### src/rtl/seg_display_arbiter.sv
// Round-robin arbiter sharing one two-digit 7-segment display among NUM_REQ byte sources,
// with a minimum hold time per grant and a registered byte/valid output.
module seg_display_arbiter #(
   parameter int NUM_REQ     = 4,
   parameter int HOLD_CYCLES = 25000000
) (
   input  logic                 i_Clk,
   input  logic                 i_Rst_L,
   input  logic [NUM_REQ-1:0]   i_Req,
   input  logic [8*NUM_REQ-1:0] i_Data,
   output logic [NUM_REQ-1:0]   o_Grant,
   output logic [2:0]           o_Grant_Id,
   output logic [7:0]           o_Display_Byte,
   output logic                 o_Display_Valid
);

   localparam int CW = $clog2(HOLD_CYCLES) + 1;
   localparam logic [CW-1:0] HOLD_LOAD = CW'(HOLD_CYCLES - 1);

   typedef enum logic [1:0] {IDLE, HOLD, OWNED} state_t;

   state_t            state;
   logic [2:0]        ptr;
   logic [CW-1:0]     cnt;

   logic [2*NUM_REQ-1:0] req_rot;
   logic                 sel_found;
   int                   sel_off;
   logic [3:0]           sel_sum;
   logic [2:0]           sel_id;
   logic [2:0]           ptr_nxt;
   logic                 own_req;
   logic                 others_req;
   logic                 hold_done;
   logic [7:0]           cur_byte;

   // Rotate requests so bit 0 is the pointer position; first set bit wins.
   always_comb begin
      req_rot   = {i_Req, i_Req} >> ptr;
      sel_found = 1'b0;
      sel_off   = 0;
      for (int i = 0; i < NUM_REQ; i++) begin
         if (!sel_found && req_rot[i]) begin
            sel_found = 1'b1;
            sel_off   = i;
         end
      end
      sel_sum = {1'b0, ptr} + 4'(sel_off);
      if (sel_sum >= 4'(NUM_REQ)) sel_sum = sel_sum - 4'(NUM_REQ);
      sel_id  = sel_sum[2:0];
      ptr_nxt = (sel_id == 3'(NUM_REQ - 1)) ? 3'd0 : sel_id + 3'd1;
   end

   always_comb begin
      own_req    = |(i_Req & o_Grant);
      others_req = |(i_Req & ~o_Grant);
      hold_done  = (state == OWNED) || (state == HOLD && cnt == '0);
      cur_byte   = 8'h00;
      for (int i = 0; i < NUM_REQ; i++) begin
         if (o_Grant_Id == 3'(i)) cur_byte = i_Data[8*i +: 8];
      end
   end

   always_ff @(posedge i_Clk or negedge i_Rst_L) begin
      if (!i_Rst_L) begin
         state           <= IDLE;
         ptr             <= 3'd0;
         cnt             <= '0;
         o_Grant         <= '0;
         o_Grant_Id      <= 3'd0;
         o_Display_Byte  <= 8'h00;
         o_Display_Valid <= 1'b0;
      end else begin
         if (o_Grant != '0) o_Display_Byte <= cur_byte;
         // Valid rises one edge after a grant and stays up across handovers.
         o_Display_Valid <= (state != IDLE);
         if (state == IDLE || !own_req || (hold_done && others_req)) begin
            if (sel_found) begin
               o_Grant    <= NUM_REQ'(1) << sel_id;
               o_Grant_Id <= sel_id;
               ptr        <= ptr_nxt;
               cnt        <= HOLD_LOAD;
               state      <= (HOLD_CYCLES == 1) ? OWNED : HOLD;
            end else begin
               o_Grant         <= '0;
               o_Grant_Id      <= 3'd0;
               o_Display_Valid <= 1'b0;
               state           <= IDLE;
            end
         end else if (state == HOLD) begin
            if (cnt == '0) state <= OWNED;
            else           cnt   <= cnt - 1'b1;
         end
      end
   end

endmodule

### config.mk
export PLATFORM = ihp-sg13g2
export DESIGN_NAME = seg_display_arbiter
export DESIGN_NICKNAME = d
export VERILOG_FILES = /design/src/rtl/seg_display_arbiter.sv
export SDC_FILE = /design/constraint.sdc
export NUM_CORES = 1
export LEC_CHECK = 0
export CAP_MARGIN = 20
export CORE_ASPECT_RATIO = 2
export CORE_MARGIN = 35
export CORE_UTILIZATION = 51
export CTS_CLUSTER_SIZE = 4
export DETAILED_ROUTE_END_ITERATION = 8
export DONT_BUFFER_PORTS = 1
export PLACE_DENSITY = 0.7
export SYNTH_ARGS = -nofsm -noshare
export SYNTH_HDL_FRONTEND = slang
export SYNTH_SLANG_ARGS = --single-unit
export TNS_END_PERCENT = 1
### constraint.sdc
create_clock -name i_Clk -period 3.9 [get_ports i_Clk]
set_clock_uncertainty 0.05 [all_clocks]
set_input_delay 0.78 -clock i_Clk [delete_from_list [all_inputs] [get_ports i_Clk]]
set_output_delay 0.78 -clock i_Clk [all_outputs]
set_load 0.03 [all_outputs]
==> Word-level counts from Yosys, hierarchy flattened <==
Index checks and enable logic that the tools add are counted.
{ "word_totals": {"regBits": 47, "elab_cells": 74, "output_inout_bits": 16, "inputBits": 38} }
{ "classes": {"eq_ne": 8, "addsub": 4, "reduce_logical": 24, "bitwise_logic": 3, "n_lt_le_gt_ge": 1, "mux": 25, "n_shift": 2} }
{ "op_table": {"columns": ["op", "n"], "rows": [
  ["2-to-1 mux 26 bit", 4],
  ["2-to-1 mux 8 bit", 4],
  ["zero test 26 bit", 1],
  ["subtractor 26 x 1 -> 26 bit, second input constant", 1],
  ["2-to-1 mux 4 bit", 3],
  ["equality test 3 x 2 -> 1 bit, second input constant", 3],
  ["2-to-1 mux 3 bit", 3],
  ["AND 4 bit", 2],
  ["2-to-1 mux 1 bit", 8],
  ["OR reduction 4 bit", 2],
  [">> shifter 8 x 3 -> 4 bit", 1],
  ["2-to-1 mux 2 bit", 3],
  ["nonzero test 2 bit", 3],
  ["logical AND 1 bit", 5],
  ["adder 3 x 4 -> 4 bit", 1],
  [">= comparator 4 x 3 -> 1 bit, second input constant", 1],
  ["zero test 1 bit", 4],
  ["NOT 4 bit", 1],
  ["AND reduction 2 bit", 2],
  ["nonzero test 4 bit", 1],
  ["left shift 1 x 3 -> 4 bit, first input constant", 1],
  ["adder 3 x 1 -> 3 bit, second input constant", 1],
  ["equality test 3 x 1 -> 1 bit, second input constant", 1],
  ["zero test 3 bit", 1],
  ["8 further kinds", 10]
]} }

==> Depth between registers and ports, before layout <==
Gate-level depths: netlist (run 1).
{ "depth": {"word_depth": 16, "ltp_mapped": 8, "depth_no_buf": 6} }

==> Worst setup path after synthesis (run 1) <==
No wires, ideal clock.
{ "synth_path": {"path_kind": "input to register", "startpoint": "input i_Req[2]", "endpoint": "register cnt[16]", "t_required_ns": 3.728, "arrival_ns": 1.679, "cell_stages": 8, "setup_slack_ns": 2.049, "n_path_buf": 2, "setup_time_ns": 0.122, "path_cell_list": "a22oi_1 -> nand2_2 -> and3_1 -> buf_2 -> a221oi_1 -> buf_4 -> a21oi_1 -> mux2_1"} }
{ "synth_via": {"elab_chain_len": 13} }
{ "synth_rtl": {"columns": ["item", "line_no", "text"], "rows": [
  ["from (decl)", "9", "input logic [NUM_REQ-1:0] i_Req,"],
  [">> shifter 8 x 3 -> 4 bit", "39", "req_rot = {i_Req, i_Req} >> ptr;"],
  ["2-to-1 mux 1 bit", "43", "if (!sel_found && req_rot[i]) begin"],
  ["zero test 1 bit", "43", null],
  ["logical AND 1 bit", "43", null],
  ["2-to-1 mux 1 bit", "43", null],
  ["zero test 1 bit", "43", null],
  ["logical AND 1 bit", "43", null],
  ["2-to-1 mux 1 bit", "43", null],
  ["zero test 1 bit", "43", null],
  ["logical AND 1 bit", "43", null],
  ["2-to-1 mux 1 bit", "43", null],
  ["!= test 2 bit (no line)", null, null],
  ["AND reduction 3 bit (no line)", null, null],
  ["to (signal assigned)", "92", "else cnt <= cnt - 1'b1;"],
  ["to (decl)", "24", "logic [CW-1:0] cnt;"]
]} }
Several ways; a longest one is shown, not always the timed one.
A chain may end at the register's enable or synchronous reset.

==> Worst setup path after layout (run 1) <==
{ "layout_path": {"startpoint": "input i_Req[2]", "endpoint": "register cnt[23]"} }
Same word-level chain as after synthesis.

==> results of run 1 <==
==> sequential cells by signal, summed over array words and instances, names as in the netlist <==
name	flops
o_Display_Byte	8
ptr	2
o_Grant	4
o_Grant_Id	2
state	2
o_Display_Valid	1
cnt	26
==> critical path: stages <==
cell and delay [ns]:
a22oi_1 0.09, nand2_2 0.08, nand3_1 0.22, o21ai_1 0.44
buf_1 0.24, nand2_1 0.07, a21o_1 0.12
==> path summary, 6_finish.rpt <==
| kind | startpoint | to | slack, ns |
|---|---|---|---|
| max | i_Req[2] | cnt[23] | 1.92 |
| max in group asynchronous | i_Rst_L | o_Display_Byte[6] | 3.15 |
| max reg2reg | o_Grant[1] | cnt[23] | 2.03 |
| min in group asynchronous | i_Rst_L | cnt[16] | 0.60 |
| min reg2reg | cnt[25] | cnt[25] | 0.22 |
| min | cnt[25] | cnt[25] | 0.22 |
==> area by class of cell <==
| cell class | count | area (um^2) | share of cell area |
|---|---|---|---|
| Inverter | 16 | 87.1 | 0.0174 |
| Multi-Input combinational cell | 211 | 2470 | 0.495 |
| Clock buffer | 9 | 131 | 0.0261 |
| Timing Repair Buffer | 11 | 79.8 | 0.0160 |
| Clock inverter | 3 | 16.3 | 0.00327 |
| Sequential cell | 45 | 2200 | 0.441 |
| Tie cell | 1 | 7.26 | 0.00145 |
==> power breakdown <==
group          internal [mW]  total (mW)  switching, mW
clock                 0.0871       0.187         0.0999
sequential             0.735       0.871          0.136
combinational          0.276       0.522          0.246
total                   1.10        1.58          0.482
==> routing by layer <==
metal   wire length, um  vias to the layer above  share of wire  track usage
Metal5                0                        -              0            0
Metal3             3570                       55           0.36       0.0577
Metal4              448                        0          0.045            0
Metal1                -                     1089              -            -
Metal2             5840                      955           0.59        0.141
==> kinds of logic (layout without fill, tap and decap cells) <==
logic type,Yosys count,after routing,share of synthesized area
simple gates,109,109,0.219
flops,45,45,0.451
buf+inv,29,39,0.0426
compound gates,75,75,0.156
other cells,1,1,0.00148
xor+xnor,3,3,0.00890
mux,24,24,0.122
==> cells in the final DEF, fill, tap and decap left out, types with 2 or more instances in the layout <==
cell / netlist / final
or2_1: 4 / 4
nand4_1: 3 / 3
nand2_1: 14 / 14
nand2b_1: 8 / 8
nor2b_1: 9 / 9
nor2_1: 22 / 22
inv_1: 16 / 19
nor4_2: 6 / 6
a21o_1: 10 / 10
nand3_1: 6 / 6
mux2_1: 16 / 16
buf_1: 7 / 11
dfrbpq_1: 45 / 45
or3_1: 2 / 2
a21oi_1: 13 / 13
a22oi_1: 13 / 13
and3_1: 5 / 5
nand2_2: 3 / 3
mux4_1: 8 / 8
and2_1: 8 / 8
and4_1: 2 / 2
buf_4: 3 / 9
o21ai_1: 35 / 35
a21oi_2: 3 / 3
nor4_1: 6 / 6
nor3_1: 7 / 7
xnor2_1: 2 / 2
==> stage by stage <==
stage	hold slack (ns)	setup slack [ns]	power, mW	std cells	util
4_1_cts	0.224	1.91	1.59	296	0.547
3_5_place_dp	0.212	1.65	1.41	284	0.531
5_1_grt	0.249	1.83	1.66	296	0.547
6_report	0.224	1.92	1.58	296	0.547
2_1_floorplan	0.195	2.05	1.30	286	-
3_3_place_gp	0.212	1.71	1.40	284	0.531
==> results.txt, run 1 <==
----------------------------------------------------
[Worst setup path]
  CP Launch Type ... input pin
  Required time of the worst setup path ... 3.97 ns
  Critical path endpoint category ... flop
  Endpoint arrival time on the critical path ... 2.05 ns
  Biggest fanout along the worst timing path ... 8
  Number of cells on the worst reg-to-reg path ... 7
  Crit Path Category ... in -> reg

[Synthesis]
  Largest area contributor in the synthesized netlist ... dfrbpq_1
  Sequential-to-total area share from yosys stat ... 0.451
  Flip-flop and latch count after synthesis ... 45
  Ys flop type ... dfrbpq_1
  Syn Inst Count ... 286
  Area share of the leading cell type in the synthesized netlist ... 0.451
  Warnings from Yosys ... 1
  Syn Nets ... 324
  Count of unique library cells instantiated by Yosys ... 35
  Syn Area/Cell ... 17.1 um^2
  Leading cell types by total area after synthesis ... dfrbpq_1 45%, o21ai_1 6.5%, mux4_1 6.2%
  Most frequent cell after synthesis ... dfrbpq_1
  Summed instance area of the synthesized netlist ... 0.00489 mm^2
  Ranking of synthesized cells by instance count ... 45 x dfrbpq_1, 35 x o21ai_1, 22 x nor2_1

[CTS]
  CTS sink count ... 45
  Hold-fix buffers at CTS ... 0
  Reg clk slew, reported paths ... 0.05 ns
  Postcts setup bufs ... 0
  Clock root cell ... buf_4
  CTS tree ... built
  Inserted Clock Buffers ... 9
  Source-to-sink clock delay at the later pin of the worst-skew pair ... 0.23 ns
  Maximum number of buffers from clock root to sink ... 2
  H-Tree Level Count ... 3
  Total of cells resized after clock tree synthesis ... 0

[Global route]
  First-pass GRT wire length ... 14800 um
  Global-route total usage across every layer ... 0.0472
  Total global routing overflow ... 0
  Antenna violations before repair ... 0
  Largest net degree at the start of global routing ... 46
  Number of global-route vias before repair ... 2015

[STA]
  Final Max Slew Viols ... 0
  Worst-margin pin slew ... 0.548 ns
  Total count of hold-check failures in the final report ... 0
  Relative slew slack ... 0.781
  Time the final worst path needs with I/O delays and setup ... 1.98 ns
  Pins over their fanout limit ... 0
  Aggregate negative setup slack ... 0 ns
  Share of the clock period used by the worst path ... 0.508
  Setup violation total in the final timing report ... 0
  Maximum clock frequency ... 505 MHz
  Setup repair after global routing missed its margin ... false

[Die]
  Effective utilization at floorplan ... 0.535
  Number of tap cells added at floorplan ... 0
  Die Area ... 0.0290 mm^2
  Number of rows in the core area ... 35
  Floorplan Core Area ... 0.00914 mm^2
  Top Ports ... 54
  Die outline height ... 209 um
  Die width ... 139 um

[Outcome]
  Outcome ... finished, final reports clean

[Finish]
  Number of filler cells placed in the layout ... 527
  Antenna Cells ... 0
  Layout area overhead ... 2.15%
  Share of cells above drive strength 1 ... 0.0845
  Final non-filler cell area ... 0.00500 mm^2
  Net count of the finished layout ... 333

[Placement]
  Number of input and output port buffers inserted ... 0
  Area after DPL ... 0.00485 mm^2
  DP Wirelength ... 7900 um
  Final weighted congestion in routability-driven placement ... 0.518

[Detailed routing]
  Length of the first detailed-routing pass in iterations ... 4
  Total detailed-routing wirelength ... 9850 um
  Remaining number of nets flagged by the antenna check after routing ... 0
  Routed via count divided by cell count ... 7.09
  Number of vias in the routed layout ... 2099
  Initial drt markers ... 143
  Final routed wire length divided by cell count ... 33.3 um
  DRC violations left ... 0

[Worst hold path]
  Depth of the worst hold-timing path ... 2
  Path type of the worst min-delay path ... reg -> reg

[Power]
  Static leakage ... 277 nW
  Ratio of total power to cell area ... 316 mW/mm^2
  Highest ir drop seen on vdd ... 0.00225 V

[Job]
  Number of max-capacitance violations reported ... 0

----------------------------------------------------
Power figures use the tool's default switching activity.
==> inputs of run 2 (changes only) <==
- PLACE_DENSITY: 0.7 -> 0.73
- clock period: 3.9 -> 1.8 ns (I/O delays scaled with it)
==> run 2 against run 1 <==
Non-clock buffer count up 10. Utilization up 0.87 points. Design area up 1.6%. Via count up 8.5%. Critical path depth up 1. Total power up 120%. Final cell count up 3.4%. Combinational power up 140%. Clock power up 110%. Die area unchanged. Hold slack worse by 0.041 ns. Flip-flop and latch count unchanged. Highest routed layer is now Metal5.
==> results.txt, run 2 (same netlist as run 1, synthesis figures left out) <==
----------------------------------------------------
[Power]
  Sw power ... 1.08 mW (was 0.482 mW)
  Internal power of the cells ... 2.40 mW (was 1.10 mW)
  Highest ir drop seen on vdd ... 0.00499 V (was 0.00225 V)
  Power share of the clock group ... 0.115 (was 0.118)
  Ratio of total power to cell area ... 686 mW/mm^2 (was 316 mW/mm^2)
  Sequential group share of total power ... 0.532 (was 0.551)
  Combinational cell fraction of total power ... 0.352 (was 0.330)
  Fraction of power spent switching nets ... 0.310 (was 0.305)
  Static leakage ... 275 nW (was 277 nW)

[Die]
  Die outline height ... 209 um (unchanged)
  Die Area ... 0.0290 mm^2 (unchanged)
  Die width ... 139 um (unchanged)
  Floorplan Core Area ... 0.00914 mm^2 (unchanged)
  Effective utilization at floorplan ... 0.535 (unchanged)
  Number of rows in the core area ... 35 (unchanged)
  Number of tap cells added at floorplan ... 0 (unchanged)
  Top Ports ... 54 (unchanged)

[Detailed routing]
  DRC violations left ... 0 (unchanged)
  Number of vias in the routed layout ... 2278 (was 2099)
  Length of the first detailed-routing pass in iterations ... 4 (unchanged)
  Remaining number of nets flagged by the antenna check after routing ... 0 (unchanged)
  Total detailed-routing wirelength ... 10500 um (was 9850 um)
  Initial drt markers ... 180 (was 143)
  Routed via count divided by cell count ... 7.44 (was 7.09)
  Final routed wire length divided by cell count ... 34.4 um (was 33.3 um)

[Global route]
  Largest net degree at the start of global routing ... 46 (unchanged)
  Number of global-route vias before repair ... 2071 (was 2015)
  Global-route total usage across every layer ... 0.0504 (was 0.0472)
  First-pass GRT wire length ... 15700 um (was 14800 um)
  Antenna violations before repair ... 0 (unchanged)
  Total global routing overflow ... 0 (unchanged)

[STA]
  Worst-margin pin slew ... 0.346 ns (was 0.548 ns)
  Total count of hold-check failures in the final report ... 0 (unchanged)
  Aggregate negative setup slack ... 0 ns (unchanged)
  Maximum clock frequency ... 630 MHz
  Relative slew slack ... 0.862 (was 0.781)
  Pins over their fanout limit ... 0 (unchanged)
  Final Max Slew Viols ... 0 (unchanged)
  Setup repair after global routing missed its margin ... false (unchanged)
  Setup violation total in the final timing report ... 0 (unchanged)
  Time the final worst path needs with I/O delays and setup ... 1.59 ns
  Share of the clock period used by the worst path ... 0.881

[CTS]
  H-Tree Level Count ... 3 (unchanged)
  Hold-fix buffers at CTS ... 0 (unchanged)
  Clock root cell ... buf_4 (unchanged)
  Source-to-sink clock delay at the later pin of the worst-skew pair ... 0.23 ns (about the same)
  Reg clk slew, reported paths ... 0.04 ns (was 0.05 ns)
  Postcts setup bufs ... 0 (unchanged)
  Maximum number of buffers from clock root to sink ... 2 (unchanged)
  CTS sink count ... 45 (unchanged)
  Inserted Clock Buffers ... 9 (unchanged)
  CTS tree ... built (unchanged)
  Total of cells resized after clock tree synthesis ... 0 (unchanged)

[Worst setup path]
  Biggest fanout along the worst timing path ... 8 (unchanged)
  Crit Path Category ... reg -> reg (was in -> reg)
  Critical path endpoint category ... flop (unchanged)
  Series of cell instances along the critical path ... a22oi_1, nand2_2, and3_1, nand2_1, buf_1, buf_1, o21ai_1, a22oi_1 (was a22oi_1, nand2_2, nand3_1, o21ai_1, buf_1, nand2_1, a21o_1)
  Required time of the worst setup path ... 1.86 ns (was 3.97 ns)
  CP Launch Type ... flop (was input pin)
  Slowest-stage cell, CP ... dfrbpq_1 (was o21ai_1)
  Endpoint arrival time on the critical path ... 1.65 ns (was 2.05 ns)
  Slowest Stage Delay on Critical Path ... 0.32 ns (was 0.44 ns)

[Placement]
  Final weighted congestion in routability-driven placement ... 0.527 (was 0.518)
  DP Wirelength ... 8520 um (was 7900 um)
  Area after DPL ... 0.00493 mm^2 (was 0.00485 mm^2)
  Number of input and output port buffers inserted ... 0 (unchanged)

[Worst hold path]
  Path type of the worst min-delay path ... in -> async (was reg -> reg)

[Finish]
  Antenna Cells ... 0 (unchanged)
  Max reg flops ... 26 (unchanged)
  Most frequent cells in the layout ... 45 x dfrbpq_1, 35 x o21ai_1, 22 x nor2_1, 19 x inv_1, 17 x buf_1 (was 45 x dfrbpq_1, 35 x o21ai_1, 22 x nor2_1, 19 x inv_1, 16 x mux2_1)
  Layout area overhead ... 3.78% (was 2.15%)
  Share of cells above drive strength 1 ... 0.0948 (was 0.0845)
  Net count of the finished layout ... 343 (was 333)
  Largest Register ... cnt (unchanged)
  Largest registers ... cnt (26), o_Display_Byte (8), o_Grant (4) (unchanged)
  Final non-filler cell area ... 0.00508 mm^2 (was 0.00500 mm^2)
  Commonest non-fill, non-tap cell in the layout ... dfrbpq_1 (unchanged)

[Job]
  Number of max-capacitance violations reported ... 0 (unchanged)

[Outcome]
  Outcome ... finished, final reports clean (unchanged)

----------------------------------------------------
## run 2: power by group through the flow
| stage | registers (mW) | clock network, mW | logic, mW |
|---|---|---|---|
| 2_1_floorplan | 1.82 | 0 | 0.985 |
| 3_3_place_gp | 1.87 | 0 | 1.19 |
| 3_5_place_dp | 1.87 | 0 | 1.22 |
| 4_1_cts | 1.86 | 0.416 | 1.23 |
| 5_1_grt | 1.87 | 0.457 | 1.33 |
| 6_report | 1.85 | 0.402 | 1.23 |
## run 2: worst paths after layout
| path | startpoint | endpoint | slack (ns) | cells past startpoint |
|---|---|---|---|---|
| worst max-delay path | o_Grant[3] | cnt[12] | 0.21 | 8 |
| worst min-delay path | i_Rst_L | cnt[12] | 0.18 | 0 |
| worst max register to register | o_Grant[3] | cnt[12] | 0.21 | 8 |
| worst min register to register | cnt[25] | cnt[25] | 0.23 | 2 |
| max in group asynchronous | i_Rst_L | o_Display_Byte[3] | 1.47 | 0 |
| min in group i_Clk | cnt[25] | cnt[25] | 0.23 | 2 |
## run 2: final cells by class
class | instances | area, um^2
Clock buffer | 9 | 131
Clock inverter | 3 | 16.3
Fill cell | 514 | 4070
Inverter | 16 | 87.1
Multi-Input combinational cell | 211 | 2470
Sequential cell | 45 | 2200
Tie cell | 1 | 7.26
Timing Repair Buffer | 21 | 160
## run 2: critical path: cells and delay by family (launching register included)
family                 cells  cell delay [ns]
and+or+nand+nor            3             0.44
AOI/OAI and AO/OA          3             0.34
DFF                        1             0.32
buffers and inverters      2             0.31
## run 2: per-stage QoR
step	setup slack [ns]	total power, mW	instances	hold slack [ns]	util
finish	0.214	3.48	306	0.183	0.555
detailed placement	0.222	3.10	294	0.220	0.539
CTS	0.217	3.50	306	0.197	0.555
floorplan	0.369	2.81	286	0.195	-
global route	0.0766	3.66	306	0.163	0.555
global placement	0.238	3.06	294	0.218	0.539
## run 2: per-layer routing
| metal | track usage | wire [um] |
|---|---|---|
| Metal2 | 0.154 | 6220 |
| Metal3 | 0.0581 | 3620 |
| Metal4 | 0.00156 | 670 |
| Metal5 | 0 | 2 |
==> inputs of run 3 (changes only) <==
- CORE_MARGIN: 35 -> 20
==> run 3 against run 2 <==
Sequential power is essentially flat. Sequential share of layout area grew 0.078 points. Combinational power is essentially flat. Register-to-register slack gained 0.04 ns. Design area shrank 0.18%. Final cell count shrank 0.65%. Via count shrank 2.8%. Routed wire length shrank 12%. Die area shrank 33%. Setup slack gained 0.043 ns. Critical path type unchanged. Largest cell class unchanged.
==> results.txt, run 3 (same netlist as run 1, synthesis figures left out) <==
----------------------------------------------------
[Outcome]
  Outcome ... finished, final reports clean (unchanged)

[STA]
  Final Worst Setup Slack ... 0.257 ns (was 0.214 ns)
  Worst-margin pin slew ... 0.516 ns (was 0.346 ns)
  Setup violation total in the final timing report ... 0 (unchanged)
  Total count of hold-check failures in the final report ... 0 (unchanged)
  Final Max Slew Viols ... 0 (unchanged)
  Maximum clock frequency ... 648 MHz (was 630 MHz)
  Pins over their fanout limit ... 0 (unchanged)
  Aggregate negative setup slack ... 0 ns (unchanged)
  Relative slew slack ... 0.794 (was 0.862)
  Time the final worst path needs with I/O delays and setup ... 1.54 ns (was 1.59 ns)
  Share of the clock period used by the worst path ... 0.857 (was 0.881)
  Setup repair after global routing missed its margin ... false (unchanged)

[Worst setup path]
  R2R Path Start ... cnt[0] (was o_Grant[3])
  Number of cells on the worst reg-to-reg path ... 6 (was 8)
  Required time of the worst setup path ... 1.86 ns (about the same)
  Critical path endpoint category ... flop (unchanged)
  Worst R2R Setup Slack ... 0.26 ns (was 0.21 ns)
  Crit Path Category ... reg -> reg (unchanged)
  FF-to-FF End ... cnt[13] (was cnt[12])
  CP Launch Type ... flop (unchanged)
  Endpoint arrival time on the critical path ... 1.61 ns (was 1.65 ns)
  Biggest fanout along the worst timing path ... 8 (unchanged)

[CTS]
  Postcts setup bufs ... 0 (unchanged)
  CTS tree ... built (unchanged)
  Total of cells resized after clock tree synthesis ... 0 (unchanged)
  Reg clk slew, reported paths ... 0.05 ns (was 0.04 ns)
  CTS sink count ... 45 (unchanged)
  H-Tree Level Count ... 3 (unchanged)
  Inserted Clock Buffers ... 9 (unchanged)
  Source-to-sink clock delay at the later pin of the worst-skew pair ... 0.24 ns (was 0.23 ns)
  Hold-fix buffers at CTS ... 0 (unchanged)
  Clock root cell ... buf_4 (unchanged)
  Maximum number of buffers from clock root to sink ... 2 (unchanged)

[Detailed routing]
  Final routed wire length divided by cell count ... 30.4 um (was 34.4 um)
  Initial drt markers ... 151 (was 180)
  Remaining number of nets flagged by the antenna check after routing ... 0 (unchanged)
  Number of vias in the routed layout ... 2215 (was 2278)
  Detail Route Metal4 WL ... 535 um (was 670 um)
  Topmost layer with routed signal wires ... Metal4 (was Metal5)
  Total detailed-routing wirelength ... 9230 um (was 10500 um)
  Metal2 WL ... 5390 um (was 6220 um)
  DRC violations left ... 0 (unchanged)
  Length of the first detailed-routing pass in iterations ... 4 (unchanged)
  Total Metal3 wirelength after detailed routing ... 3310 um (was 3620 um)
  Routed via count divided by cell count ... 7.29 (was 7.44)

[Global route]
  Total global routing overflow ... 0 (unchanged)
  Number of global-route vias before repair ... 2044 (was 2071)
  Largest net degree at the start of global routing ... 46 (unchanged)
  Global-route total usage across every layer ... 0.0685 (was 0.0504)
  Antenna violations before repair ... 0 (unchanged)
  First-pass GRT wire length ... 14100 um (was 15700 um)

[Placement]
  Final weighted congestion in routability-driven placement ... 0.560 (was 0.527)
  Setup WS pre-CTS ... 0.240 ns (was 0.222 ns)
  DP Wirelength ... 7270 um (was 8520 um)
  Number of input and output port buffers inserted ... 0 (unchanged)

[Die]
  Die Area ... 0.0195 mm^2 (was 0.0290 mm^2)
  Number of tap cells added at floorplan ... 0 (unchanged)
  Die outline height ... 179 um (was 209 um)
  Floorplan Core Area ... 0.00908 mm^2 (was 0.00914 mm^2)
  Die width ... 109 um (was 139 um)
  Effective utilization at floorplan ... 0.539 (was 0.535)
  Number of rows in the core area ... 35 (unchanged)
  Top Ports ... 54 (unchanged)

[Finish]
  Largest Register ... cnt (unchanged)
  Layout area overhead ... 3.60% (was 3.78%)
  Multi-input logic area ... 0.00247 mm^2 (unchanged)
  Commonest non-fill, non-tap cell in the layout ... dfrbpq_1 (unchanged)
  Most frequent cells in the layout ... 45 x dfrbpq_1, 35 x o21ai_1, 22 x nor2_1, 19 x inv_1, 16 x mux2_1 (was 45 x dfrbpq_1, 35 x o21ai_1, 22 x nor2_1, 19 x inv_1, 17 x buf_1)
  Share of cells above drive strength 1 ... 0.0954 (was 0.0948)
  Net count of the finished layout ... 341 (was 343)
  Antenna Cells ... 0 (unchanged)
  Number of filler cells placed in the layout ... 509 (was 514)
  Max reg flops ... 26 (unchanged)
  Total area of sequential cells ... 0.00220 mm^2 (unchanged)
  Largest registers ... cnt (26), o_Display_Byte (8), o_Grant (4) (unchanged)

[Power]
  Sequential group share of total power ... 0.536 (was 0.532)
  Combinational cell fraction of total power ... 0.346 (was 0.352)
  Internal power of the cells ... 2.40 mW (about the same)
  Tot Pwr ... 3.45 mW (was 3.48 mW)
  Highest ir drop seen on vdd ... 0.0108 V (was 0.00499 V)
  Sw power ... 1.06 mW (was 1.08 mW)
  Fraction of power spent switching nets ... 0.306 (was 0.310)
  Power share of the clock group ... 0.118 (was 0.115)
  Ratio of total power to cell area ... 681 mW/mm^2 (was 686 mW/mm^2)
  Static leakage ... 271 nW (was 275 nW)

[Worst hold path]
  Path type of the worst min-delay path ... in -> async (unchanged)

[Job]
  Number of max-capacitance violations reported ... 0 (unchanged)

----------------------------------------------------
[run 3: final cells by class]
cell class,instances,area share
inverter,16,0.0172
sequential,45,0.435
multi-input combinational,211,0.488
tie,1,0.00143
clock buffer,9,0.0258
timing repair buffer,19,0.0297
clock inverter,3,0.00322
[run 3: per-layer routing]
layer   track usage  up-vias
Metal1            -     1110
Metal2        0.209     1034
Metal3       0.0822       71
Metal4      0.00203        0
Metal5            0        -
[run 3: how the worst max path moves through the flow]
stage	cells past startpoint	end	start
3_3_place_gp	8	cnt[16]	i_Req[1]
5_1_grt	6	cnt[13]	cnt[0]
3_5_place_dp	8	cnt[16]	i_Req[1]
4_1_cts	6	cnt[13]	cnt[0]
2_1_floorplan	8	cnt[16]	i_Req[2]
6_report	6	cnt[13]	cnt[0]
[run 3: power by group through the flow]
stage / clock network, mW / registers, mW / logic, mW
2_1_floorplan: 0 / 1.82 / 0.985
3_3_place_gp: 0 / 1.87 / 1.17
3_5_place_dp: 0 / 1.87 / 1.20
4_1_cts: 0.417 / 1.86 / 1.20
5_1_grt: 0.454 / 1.87 / 1.29
6_report: 0.408 / 1.85 / 1.20
[run 3: per-stage QoR]
| step | util | instance area, um^2 | cells | hold WS, ns |
|---|---|---|---|---|
| 5_1_grt | 0.558 | 5070 | 304 | 0.157 |
| 6_report | 0.558 | 5070 | 304 | 0.171 |
| 3_5_place_dp | 0.542 | 4920 | 292 | 0.215 |
| 4_1_cts | 0.558 | 5070 | 304 | 0.186 |
| 2_1_floorplan | - | 4890 | 286 | 0.195 |
| 3_3_place_gp | 0.542 | 4920 | 292 | 0.216 |
[run 3: worst max-delay path: stages, from the launching register on]
cell,delay [ns]
dfrbpq_1,0.24
nor4_2,0.22
and2_1,0.22
nand2_1,0.21
nor4_1,0.26
and3_1,0.18
a21oi_1,0.03
